==> config.mk <==
export PLATFORM = ihp-sg13g2
export DESIGN_NAME = decay_interval_timer
export DESIGN_NICKNAME = d
export VERILOG_FILES = /design/src/rtl/decay_interval_timer.sv
export SDC_FILE = /design/constraint.sdc
export NUM_CORES = 1
export LEC_CHECK = 0
export BUFFER_PORTS_ARGS = -buffer_cell sg13g2_buf_4
export CORE_MARGIN = 24
export CORE_UTILIZATION = 25
export DETAILED_ROUTE_END_ITERATION = 10
export MAX_ROUTING_LAYER = Metal4
export SLEW_MARGIN = 10
export SYNTH_ARGS = -nofsm -noshare
export SYNTH_HDL_FRONTEND = slang
export SYNTH_SLANG_ARGS = --single-unit
==> constraint.sdc <==
create_clock -name clk -period 2.5 [get_ports clk]
set_input_delay 0.125 -clock clk [delete_from_list [all_inputs] [get_ports clk]]
set_output_delay 0.125 -clock clk [all_outputs]
set_load 0.05 [all_outputs]
==> src/rtl/decay_interval_timer.sv <==
// decay_interval_timer: start/stop interval timer measuring muon decay time with window, afterpulse veto and holdoff.
module decay_interval_timer #(
  parameter int          CNT_W          = 32,
  parameter int unsigned WINDOW_CYCLES  = 5_000_000,
  parameter int unsigned MIN_GAP        = 2,
  parameter int unsigned HOLDOFF_CYCLES = 16,
  parameter int          DROP_W         = 16
) (
  input  logic              clk,
  input  logic              rst,
  input  logic              enable,
  input  logic              start_hit,
  input  logic              stop_hit,
  output logic [CNT_W-1:0]  interval,
  output logic              interval_valid,
  input  logic              interval_ready,
  output logic              timeout,
  output logic              busy,
  output logic [DROP_W-1:0] dropped_cnt
);
  localparam int HW = HOLDOFF_CYCLES > 1 ? $clog2(HOLDOFF_CYCLES) : 1;
  localparam logic [CNT_W-1:0] WIN = CNT_W'(WINDOW_CYCLES);
  localparam logic [CNT_W-1:0] GAP = CNT_W'(MIN_GAP);
  localparam logic [HW-1:0] HLAST = HW'(HOLDOFF_CYCLES == 0 ? 0 : HOLDOFF_CYCLES - 1);
  typedef enum logic [1:0] {IDLE, ARMED, REPORT, HOLDOFF} state_t;
  // The counter saturates at the window, so the window alone must fit in CNT_W.
  if ((64'(WINDOW_CYCLES) >> CNT_W) != 0) begin : g_bad_window
    $error("WINDOW_CYCLES does not fit in CNT_W bits");
  end
  state_t            r_state, w_state;
  logic [CNT_W-1:0]  r_cnt, w_cnt, r_interval, w_interval;
  logic [HW-1:0]     r_hc, w_hc;
  logic [DROP_W-1:0] r_drop, w_drop;
  logic              r_valid, w_valid, r_timeout, w_timeout, r_busy;
  logic              w_drop_inc;
  state_t            w_after;
  assign w_after    = HOLDOFF_CYCLES == 0 ? IDLE : HOLDOFF;
  assign w_drop_inc = start_hit && (r_state == REPORT || r_state == HOLDOFF) && r_drop != '1;
  assign w_drop     = w_drop_inc ? r_drop + 1'b1 : r_drop;
  always_comb begin
    w_state    = r_state;
    w_cnt      = r_cnt;
    w_hc       = r_hc;
    w_interval = r_interval;
    w_valid    = r_valid;
    w_timeout  = 1'b0;
    case (r_state)
      IDLE: if (enable && start_hit) begin
        w_state = ARMED;
        w_cnt   = CNT_W'(1);
      end
      ARMED: if (!enable) w_state = IDLE;
      else if (stop_hit && r_cnt >= GAP) begin
        w_interval = r_cnt;
        w_valid    = 1'b1;
        w_state    = REPORT;
      end else if (r_cnt == WIN) begin
        w_timeout = 1'b1;
        w_state   = w_after;
        w_hc      = '0;
      end else w_cnt = r_cnt + 1'b1;
      REPORT: if (r_valid && interval_ready) begin
        w_valid = 1'b0;
        w_state = w_after;
        w_hc    = '0;
      end
      default: if (r_hc == HLAST) w_state = IDLE;
      else w_hc = r_hc + 1'b1;
    endcase
  end
  always_ff @(posedge clk) begin
    if (rst) begin
      r_state    <= IDLE;
      r_cnt      <= '0;
      r_hc       <= '0;
      r_interval <= '0;
      r_valid    <= 1'b0;
      r_timeout  <= 1'b0;
      r_busy     <= 1'b0;
      r_drop     <= '0;
    end else begin
      r_state    <= w_state;
      r_cnt      <= w_cnt;
      r_hc       <= w_hc;
      r_interval <= w_interval;
      r_valid    <= w_valid;
      r_timeout  <= w_timeout;
      r_busy     <= w_state != IDLE;
      r_drop     <= w_drop;
    end
  end
  assign interval       = r_interval;
  assign interval_valid = r_valid;
  assign timeout        = r_timeout;
  assign busy           = r_busy;
  assign dropped_cnt    = r_drop;
endmodule

-- Word-level counts from Yosys, hierarchy flattened
Index checks and enable logic that the tools add are counted.
- register bits after elaboration: 89
- output and inout port bits: 51
- word-level logic and storage cells: 67
- $add $sub $neg: 3
- $lt $le $gt $ge: 1
- equality and inequality tests: 14
- mux-type cells: 23
- bitwise gates (word level): 3
- reduce and logical (&&, ||, !) cells: 15
- operators with widths (cell ; number):
    two-way mux 32 bit ; 4
    case mux 32 bit (2 select lines) ; 1
    adder 32 x 1 -> 32 bit (second input constant) ; 1
    equality test 32 x 23 -> 1 bit (second input constant) ; 1
    greater-or-equal comparator 32 x 2 -> 1 bit (second input constant) ; 1
    two-way mux 4 bit ; 5
    adder 16 x 1 -> 16 bit (second input constant) ; 1
    != test 16 bit (second input constant) ; 1
    two-way mux 2 bit ; 6
    != test 2 bit (second input constant) ; 6
    case mux 4 bit (3 select lines) ; 1
    case mux 2 bit (3 select lines) ; 1
    AND reduction 6 bit ; 1
    nonzero test 2 bit ; 3
    logical AND 1 bit ; 5
    AND reduction 5 bit ; 1
    adder 4 x 1 -> 4 bit (second input constant) ; 1
    equality test 2 bit (second input constant) ; 2
    equality test 4 bit (second input constant) ; 1
    two-way mux 1 bit ; 4
    AND reduction 4 bit ; 1
    OR reduction 4 bit ; 1
    != test 3 x 2 -> 1 bit (second input constant) ; 1
    inverter 1 bit ; 3
    other kinds (6) ; 6

-- Depth between registers and ports, before layout
Gate-level depths: netlist of run 1.
- depth after elaboration: 6
- gate-level depth with buffers: 11
- mapped depth without buffers: 6

-- Least setup slack after synthesis of run 1
OpenSTA, ideal clock, no wires.
- kind: flip-flop to flip-flop
- start: register r_cnt[1]
- end: register r_cnt[27]
- setup time: 125 ps
- arrival time: 1292 ps
- data required time: 2375 ps
- path slack: 1083 ps
- cell stages (with the launch flop): 12
- path through: dfrbpq_1 > buf_8 > and4_2 > and2_1 > buf_4 > and2_1 > buf_2 > nand4_1 > buf_4 > buf_16 > or3_1 > a21oi_2
- cells in the longest elaborated chain, start to end: 5
- elaborated cells between the ends (all ways): 11
- ends and longest elaborated chain (what ; line ; source):
    from (decl) ; 31 ; logic [CNT_W-1:0] r_cnt, w_cnt, r_interval, w_interval;
    from (signal assigned) ; 83 ; r_cnt <= w_cnt;
    adder 32 x 1 -> 32 bit ; 61 ; end else w_cnt = r_cnt + 1'b1;
    two-way mux 32 bit ; 57 ; end else if (r_cnt == WIN) begin
    two-way mux 32 bit ; 53 ; else if (stop_hit && r_cnt >= GAP) begin
    two-way mux 32 bit ; 52 ; ARMED: if (!enable) w_state = IDLE;
    case mux 32 bit (2 select lines) ; 47 ; case (r_state)
Parallel ways exist; a longest one is shown, timed or not. The select of a mux whose other input is x is not followed.
A chain may end at the register's enable or synchronous reset.

-- Worst setup path after layout of run 1
- start: register r_cnt[20]
- end: register r_cnt[19]
- cells in the longest elaborated chain, start to end: 4
- elaborated cells between the ends (all ways): 6
- ends and longest elaborated chain (what ; line):
    greater-or-equal comparator 32 x 2 -> 1 bit ; 53
    logical AND 1 bit ; 53
    != test 2 bit (no line) ; n/a
    AND reduction 5 bit (no line) (*) ; n/a
Every way passes the cells marked *; elsewhere a longest branch is shown, timed or not.

==> key figures, run 1 <==
Timing
  – Peak Freq: 488 MHz
  – Pins over their fanout limit: 1
  – Pins Over Slew Limit: 0
  – Minimum clock period: 2.05 ns
  – Final Worst Setup Slack: 0.452 ns
  – # setup viols final: 0
  – RSZ-0062 raised after global routing: false
  – Clock Skews: 0.00446 ns
  – Final Hold Violating Endpoints: 0
  – Setup_tns: 0 ns
  – Final period utilization: 81.9%
  – Worst Tran Pin Value: 0.388 ns
  – Rel. slew slack: 84.5%
  – Hold Slack: 0.0736 ns

Critical path
  – CP Data Arrival Time: 2.22 ns
  – CP Launch Type: flip-flop
  – Crit path required time: 2.67 ns
  – FF-to-FF path depth: 8
  – CP max FO: 8
  – Crit path launch: r_cnt[20]
  – CP Capture Type: flip-flop
  – Crit path kind: reg -> reg
  – Worst R2R End: r_cnt[19]
  – FF-to-FF setup slack: 0.45 ns
  – Reg-to-reg startpoint: r_cnt[20]

Routing
  – Number of DRC markers in iteration 0: 137
  – Pre-Repair DR Iteration Count: 4
  – Metal3 wire length: 7.14 mm
  – Vias: 3831
  – Avg WL per Cell: 24.5 um
  – DRT Wirelength: 16.6 mm
  – DR vias/cell: 5.66
  – Metal2 Routed Length: 9.22 mm
  – Post-DRT Antenna Nets: 0
  – DR DRC count: 0
  – DR WL Metal4: 225 um

Die
  – IO Count: 57
  – Initial Util: 25.7%
  – Die Wd: 234 um
  – Row count: 48
  – Placeable Area: 33600 um2
  – Tapcells: 0
  – Die H: 234 um
  – Die area: 54600 um2

Status
  – Violated checks: max-fanout violations
  – Status: finished, violations left

Pwr
  – Net Sw Frac: 14.6%
  – Combinational share of power: 1.9%
  – Internal power: 2910 uW
  – Flop pwr share: 56.7%
  – Clock power frac: 41.4%
  – P_sw: 499 uW
  – Leak: 1.49 uW
  – Worst vdd ir: 4910 uV
  – Final Power: 3410 uW
  – Pwr dens: 324 nW/um2

Run
  – Max cap viols: 0

Clocking
  – Number of setup buffers added after CTS: 0
  – Clk root buf: buf_8
  – H-tree depth: 4
  – Clock Path Buffers: 2
  – Clk sinks: 89
  – CTS clock-pin slew for the worst setup and hold paths: 0.03 ns
  – Hold buffer count at CTS: 0
  – CTS buffer count: 17
  – CTS tree: done
  – Worst skew pair latency: 0.29 ns
  – Post-cts resize count: 0

Synth
  – Mapped cell area: 8630 um2
  – FF+latch count, synth: 89
  – Mapped Cells: 523
  – Syn. warnings: 1
  – Syn_area_per_cell: 16.5 um2
  – Synth unique cells: 32
  – Register area share after synthesis: 50.5%
  – Top FF cell, synth: dfrbpq_1

Final layout
  – Filler Cells Inserted: 2257
  – ANT cells: 0
  – Final #Nets: 678
  – Register area: 4360 um2
  – Non-Filler Instances: 677
  – Synth-to-Final Area Change: 22.0%
  – Share of cells above drive strength 1: 12.1%
  – Multi-input gate area: 3590 um2

Hold path
  – Hold path start: enable
  – Worst hold-check path type: in -> reg
  – WHS Path Cells: 3
  – Worst Hold Path EP: timeout

Global route
  – Gr usage total: 5.70%
  – Vias in the first global route: 3954
  – Grt ovf: 0
  – Initial antenna violation count: 0
  – First-pass GRT wire length: 26.2 mm
  – Pin count of the biggest net entering global routing: 17

Placed design
  – Placed Cells: 653
  – Setup WS pre-CTS: 0.490 ns
  – GPL Wtd Cong: 0.622
  – HPWL Detailed: 13.1 mm
  – Number of port buffers: 56
## layout by cell type (no fill, tap or decap), drive strengths merged
cell,count
a21o,1
a21oi,58
a221oi,1
a22oi,4
and2,15
and3,11
and4,9
buf,108
dfrbpq,89
inv,19
nand2,90
nand2b,2
nand3,28
nand4,26
nor2,36
nor2b,6
nor3,9
nor4,9
o21ai,22
or2,4
or3,12
or4,7
tiehi,89
xnor2,6
xor2,16
## routing by layer
metal | share of wire [%] | track usage, %
Metal4 | 1.4 | 0
Metal2 | 56 | 10.5
Metal5 | 0 | -
Metal3 | 43 | 6.39
## power groups by stage
stage          Clock [uW]  Combinational [uW]  Sequential, uW
3_5_place_dp            0                61.7            1950
3_3_place_gp            0                61.6            1950
6_report             1410                63.7            1930
4_1_cts              1440                62.0            1930
5_1_grt              1500                73.1            1930
2_1_floorplan           0                45.4            1950
## Yosys cell counts (7+ instances only)
master | count | area, um2
inv_1 | 12 | 65.3
nand4_1 | 26 | 283
xor2_1 | 16 | 232
nor2_1 | 36 | 261
buf_1 | 16 | 116
or4_1 | 7 | 102
a21oi_1 | 56 | 508
nand3_1 | 28 | 254
buf_4 | 11 | 160
nor3_1 | 9 | 81.6
and2_1 | 15 | 136
nand2_1 | 90 | 653
dfrbpq_1 | 89 | 4360
or3_1 | 12 | 152
buf_2 | 15 | 136
and4_1 | 8 | 116
o21ai_1 | 22 | 200
and3_1 | 11 | 140
## kinds of logic after synthesis
logic type,Yosys count,synth area share (%)
and+or+nand+nor,264,28.6
DFF,89,50.5
AOI/OAI and AO/OA,86,9.36
buffers and inverters,61,7.70
xor gates and xnor gates,22,3.70
other,1,0.0841
## worst max-delay path by stage
| stage | to | depth (start not counted) |
|---|---|---|
| 4_1_cts | interval[21] | 9 |
| 3_3_place_gp | interval[14] | 9 |
| 5_1_grt | interval[14] | 9 |
| 3_5_place_dp | interval[21] | 9 |
| 2_1_floorplan | r_cnt[27] | 11 |
| 6_report | r_cnt[19] | 8 |
## area by class of cell
type,count,share of cell area [%]
Sequential cell,89,41.4
Multi-Input combinational cell,372,34.2
Timing Repair Buffer,91,10.1
Clock buffer,17,7.12
Tie cell,89,6.14
Inverter,12,0.621
Clock inverter,7,0.362
## stage by stage
step / util, % / area, um2
5_1_grt: 31.3 / 10500
4_1_cts: 31.3 / 10500
2_1_floorplan: - / 9260
6_report: 31.3 / 10500
3_5_place_dp: 29.0 / 9730
3_3_place_gp: 29.0 / 9730
## worst max-delay path: stages, from the launching register on
cell and delay, ns:
dfrbpq_1 0.24, nor4_2 0.19, nand4_1 0.19, o21ai_1 0.37, nand3_1 0.41, buf_1 0.21, buf_1 0.10, or4_1 0.18
nand3_1 0.04
## flip-flops by register name, indices dropped and copies added, names as in the netlist
name / count
interval: 32
r_cnt: 32
dropped_cnt: 16
r_hc: 4
r_state: 2
busy: 1
interval_valid: 1
timeout: 1
(Power assumes the default switching activity.)
==> run 2: changes to the inputs <==
--- a/config.mk
+++ b/config.mk
@@ -5,6 +5,7 @@
 export SDC_FILE = /design/constraint.sdc
 export NUM_CORES = 1
 export LEC_CHECK = 0
+export ABC_AREA = 1
 export BUFFER_PORTS_ARGS = -buffer_cell sg13g2_buf_4
 export CORE_MARGIN = 24
 export CORE_UTILIZATION = 25
==> constraint.sdc (replaced) <==
create_clock -name clk -period 1.9 [get_ports clk]
set_input_delay 0.095 -clock clk [delete_from_list [all_inputs] [get_ports clk]]
set_output_delay 0.095 -clock clk [all_outputs]
set_load 0.05 [all_outputs]
==> key figures, run 2 <==
Routing
  – Vias: 3747 (was 3831)
  – Pre-Repair DR Iteration Count: 4 (unchanged)
  – Number of DRC markers in iteration 0: 187 (was 137)
  – Avg WL per Cell: 21.9 um (was 24.5 um)
  – DR DRC count: 0 (unchanged)
  – DR vias/cell: 5.20 (was 5.66)
  – Post-DRT Antenna Nets: 0 (unchanged)
  – DRT Wirelength: 15.8 mm (was 16.6 mm)

Global route
  – Metal4 Usage GRT: 0.171% (was 0%)
  – Vias in the first global route: 3938 (was 3954)
  – Metal2 Track Usage GR: 9.21% (was 10.5%)
  – Initial antenna violation count: 0 (unchanged)
  – Grt ovf: 0 (unchanged)
  – Global-route track usage on Metal3: 7.76% (was 6.39%)
  – Pin count of the biggest net entering global routing: 17 (unchanged)
  – Gr usage total: 5.89% (was 5.70%)
  – First-pass GRT wire length: 24.4 mm (was 26.2 mm)
  – Top Usage Layer GRT: Metal2 (unchanged)

Timing
  – Peak Freq: 592 MHz (was 488 MHz)
  – Minimum clock period: 1.69 ns (was 2.05 ns)
  – Setup_tns: 0 ns (unchanged)
  – Pins Over Slew Limit: 0 (unchanged)
  – Clock Skews: 0.0179 ns (was 0.00446 ns)
  – # setup viols final: 0 (unchanged)
  – Final period utilization: 89.0% (was 81.9%)
  – Hold Slack: 0.0911 ns (was 0.0736 ns)
  – Rel. slew slack: 84.6% (was 84.5%)
  – Pins over their fanout limit: 1 (unchanged)
  – RSZ-0062 raised after global routing: false (unchanged)
  – Final Hold Violating Endpoints: 0 (unchanged)
  – Worst Tran Pin Value: 0.387 ns (was 0.388 ns)

Critical path
  – CP Launch Type: flip-flop (unchanged)
  – FF-to-FF path depth: 11 (was 8)
  – Crit path depth: 11 (was 8)
  – Slowest cell on crit path: o21ai_1 (was nand3_1)
  – CP max FO: 5 (was 8)
  – Crit path buffers/inverters: 1 (was 2)
  – CP peak stage delay: 0.23 ns (was 0.41 ns)
  – Top Family by Delay on Critical Path: simple AND/OR/NAND/NOR gates (unchanged)
  – Crit-path cells: nand3_1, nor2b_1, nand2_1, nor2b_1, nand2_1, nor2_1, nand2_1, o21ai_1, buf_1, nor2_1, nor3_1 (was nor4_2, nand4_1, o21ai_1, nand3_1, buf_1, buf_1, or4_1, nand3_1)
  – CP dominant cell by count: nand2_1
  – CP Capture Type: flip-flop (unchanged)
  – Crit path kind: reg -> reg (unchanged)
  – Crit path required time: 2.06 ns (was 2.67 ns)
  – CP Data Arrival Time: 1.85 ns (was 2.22 ns)

Pwr
  – Pwr dens: 441 nW/um2 (was 324 nW/um2)
  – Leak: 1.33 uW (was 1.49 uW)
  – Final Power: 4550 uW (was 3410 uW)
  – Worst vdd ir: 14500 uV (was 4910 uV)

Synth
  – Syn_area_per_cell: 14.8 um2 (was 16.5 um2)
  – Count leader, synth: nor2_1 (was nand2_1)
  – Top FF cell, synth: dfrbpq_1 (unchanged)
  – Post-synth top area share: 55.0% (was 50.5%)
  – FF+latch count, synth: 89 (unchanged)
  – Post-synth top area cell: dfrbpq_1 (unchanged)
  – Main area contributors after synthesis: dfrbpq_1 (55%), nor2_1 (8.8%), a21oi_1 (6.3%), nand2_1 (6.2%), o21ai_1 (5.5%) (was dfrbpq_1 (51%), nand2_1 (7.6%), a21oi_1 (5.9%), nand4_1 (3.3%), nor2_1 (3.0%))
  – Mapped Cells: 536 (was 523)
  – Synth cell count leaders: nor2_1 (96), dfrbpq_1 (89), nand2_1 (68) (was nand2_1 (90), dfrbpq_1 (89), a21oi_1 (56))
  – Register area share after synthesis: 55.0% (was 50.5%)
  – Synth unique cells: 24 (was 32)
  – Syn. warnings: 1 (unchanged)
  – Mapped cell area: 7920 um2 (was 8630 um2)

Die
  – Die Wd: 226 um (was 234 um)
  – Tapcells: 0 (unchanged)
  – Die area: 51100 um2 (was 54600 um2)
  – Initial Util: 25.7% (about the same)
  – IO Count: 57 (unchanged)
  – Die H: 226 um (was 234 um)
  – Placeable Area: 30900 um2 (was 33600 um2)
  – Row count: 46 (was 48)

Clocking
  – Clk sinks: 89 (unchanged)
  – CTS clock-pin slew for the worst setup and hold paths: 0.03 ns (about the same)
  – CTS tree: done (unchanged)
  – Number of setup buffers added after CTS: 0 (unchanged)
  – H-tree depth: 4 (unchanged)
  – CTS buffer count: 17 (unchanged)
  – Clk root buf: buf_8 (unchanged)
  – Clock Path Buffers: 2 (unchanged)
  – Worst skew pair latency: 0.31 ns (was 0.29 ns)

Final layout
  – Most frequent cells in the layout: nor2_1 (96), dfrbpq_1 (89), tiehi (89), inv_1 (69), nand2_1 (68) (was nand2_1 (90), dfrbpq_1 (89), tiehi (89), a21oi_1 (56), buf_4 (56))
  – Final #Nets: 721 (was 678)
  – Commonest non-fill, non-tap cell in the layout: nor2_1 (was nand2_1)
  – Filler Cells Inserted: 2055 (was 2257)
  – ANT cells: 0 (unchanged)
  – Synth-to-Final Area Change: 30.1% (was 22.0%)
  – Share of cells above drive strength 1: 11.8% (was 12.1%)

Status
  – Status: finished, violations left (unchanged)
  – Violated checks: max-fanout violations (unchanged)

Placed design
  – HPWL Detailed: 12.7 mm (was 13.1 mm)
  – GPL Wtd Cong: 0.638 (was 0.622)
  – Number of port buffers: 56 (unchanged)

Hold path
  – Worst hold-check path type: in -> reg (unchanged)
  – WHS Path Cells: 3 (unchanged)

Run
  – Max cap viols: 0 (unchanged)
==> run 2: cell types whose count changed in the layout (fill, tap and decap cells not counted), moves of 8 or more <==
cell     delta
inv_1      +50
and2_1     -13
nand3_1    -17
xor2_1     -15
and3_1      -8
o21ai_1    +26
nor2_1     +60
and4_1      -8
nand2_1    -22
nand4_1    -20
nor3_1     +33
or3_1      -12
==> run 2: final timing paths <==
check | start | to | slack (ns)
max | dropped_cnt[0] | dropped_cnt[4] | 0.21
min | interval_ready | interval_valid | 0.09
max reg2reg | dropped_cnt[0] | dropped_cnt[4] | 0.21
min reg2reg | r_hc[1] | r_hc[1] | 0.30
==> run 2: worst register-to-register path, stage delays in order, from the launching register on <==
cell and delay [ns]:
dfrbpq_1 0.22, nand3_1 0.11, nor2b_1 0.09, nand2_1 0.09, nor2b_1 0.16, nand2_1 0.10, nor2_1 0.12, nand2_1 0.09
o21ai_1 0.23, buf_1 0.17, nor2_1 0.06, nor3_1 0.11
==> run 2: cell families after synthesis <==
family	synth area share, %
and+or+nand+nor	26.3
AOI/OAI and AO/OA	12.2
DFF	55.0
buffers and inverters	6.25
xor gates and xnor gates	0.183
other	0.0916
==> run 2: report_power, final <==
part / switching (uW) / internal [uW] / total, uW
Clock: 586 / 1270 / 1860
Combinational: 95.0 / 34.5 / 130
Sequential: 5.95 / 2550 / 2560
==> run 2: area by class of cell <==
type | count | area (um2) | share of cell area [%]
inverter | 63 | 345 | 3.34
tie | 89 | 646 | 6.27
timing repair buffer | 92 | 1110 | 10.7
sequential | 89 | 4360 | 42.3
clock buffer | 17 | 749 | 7.27
clock inverter | 7 | 38.1 | 0.370
multi-input combinational | 363 | 3060 | 29.7
==> run 2: what timing repair did <==
action | in CTS | in global routing
hold buffers | 1 | 0
resized for setup | 0 | 1
endpoints found under the hold margin | 4 | 0
setup endpoints to repair | 0 | 5
==> run 2: stage by stage <==
stage               utilization, %  std cells  instance area [um2]  setup WS [ns]
floorplan                        -        624                 8560          0.352
global placement              30.8        695                 9500          0.170
detailed placement            30.8        695                 9500          0.152
CTS                           33.4        720                10300          0.135
global route                  33.4        720                10300        0.00634
finish                        33.4        720                10300          0.209
==> run 2: metal layers <==
metal / wire, um / vias up
Metal5: 0 / -
Metal4: 377 / 0
Metal3: 7710 / 42
Metal2: 7710 / 1615
Metal1: - / 2090
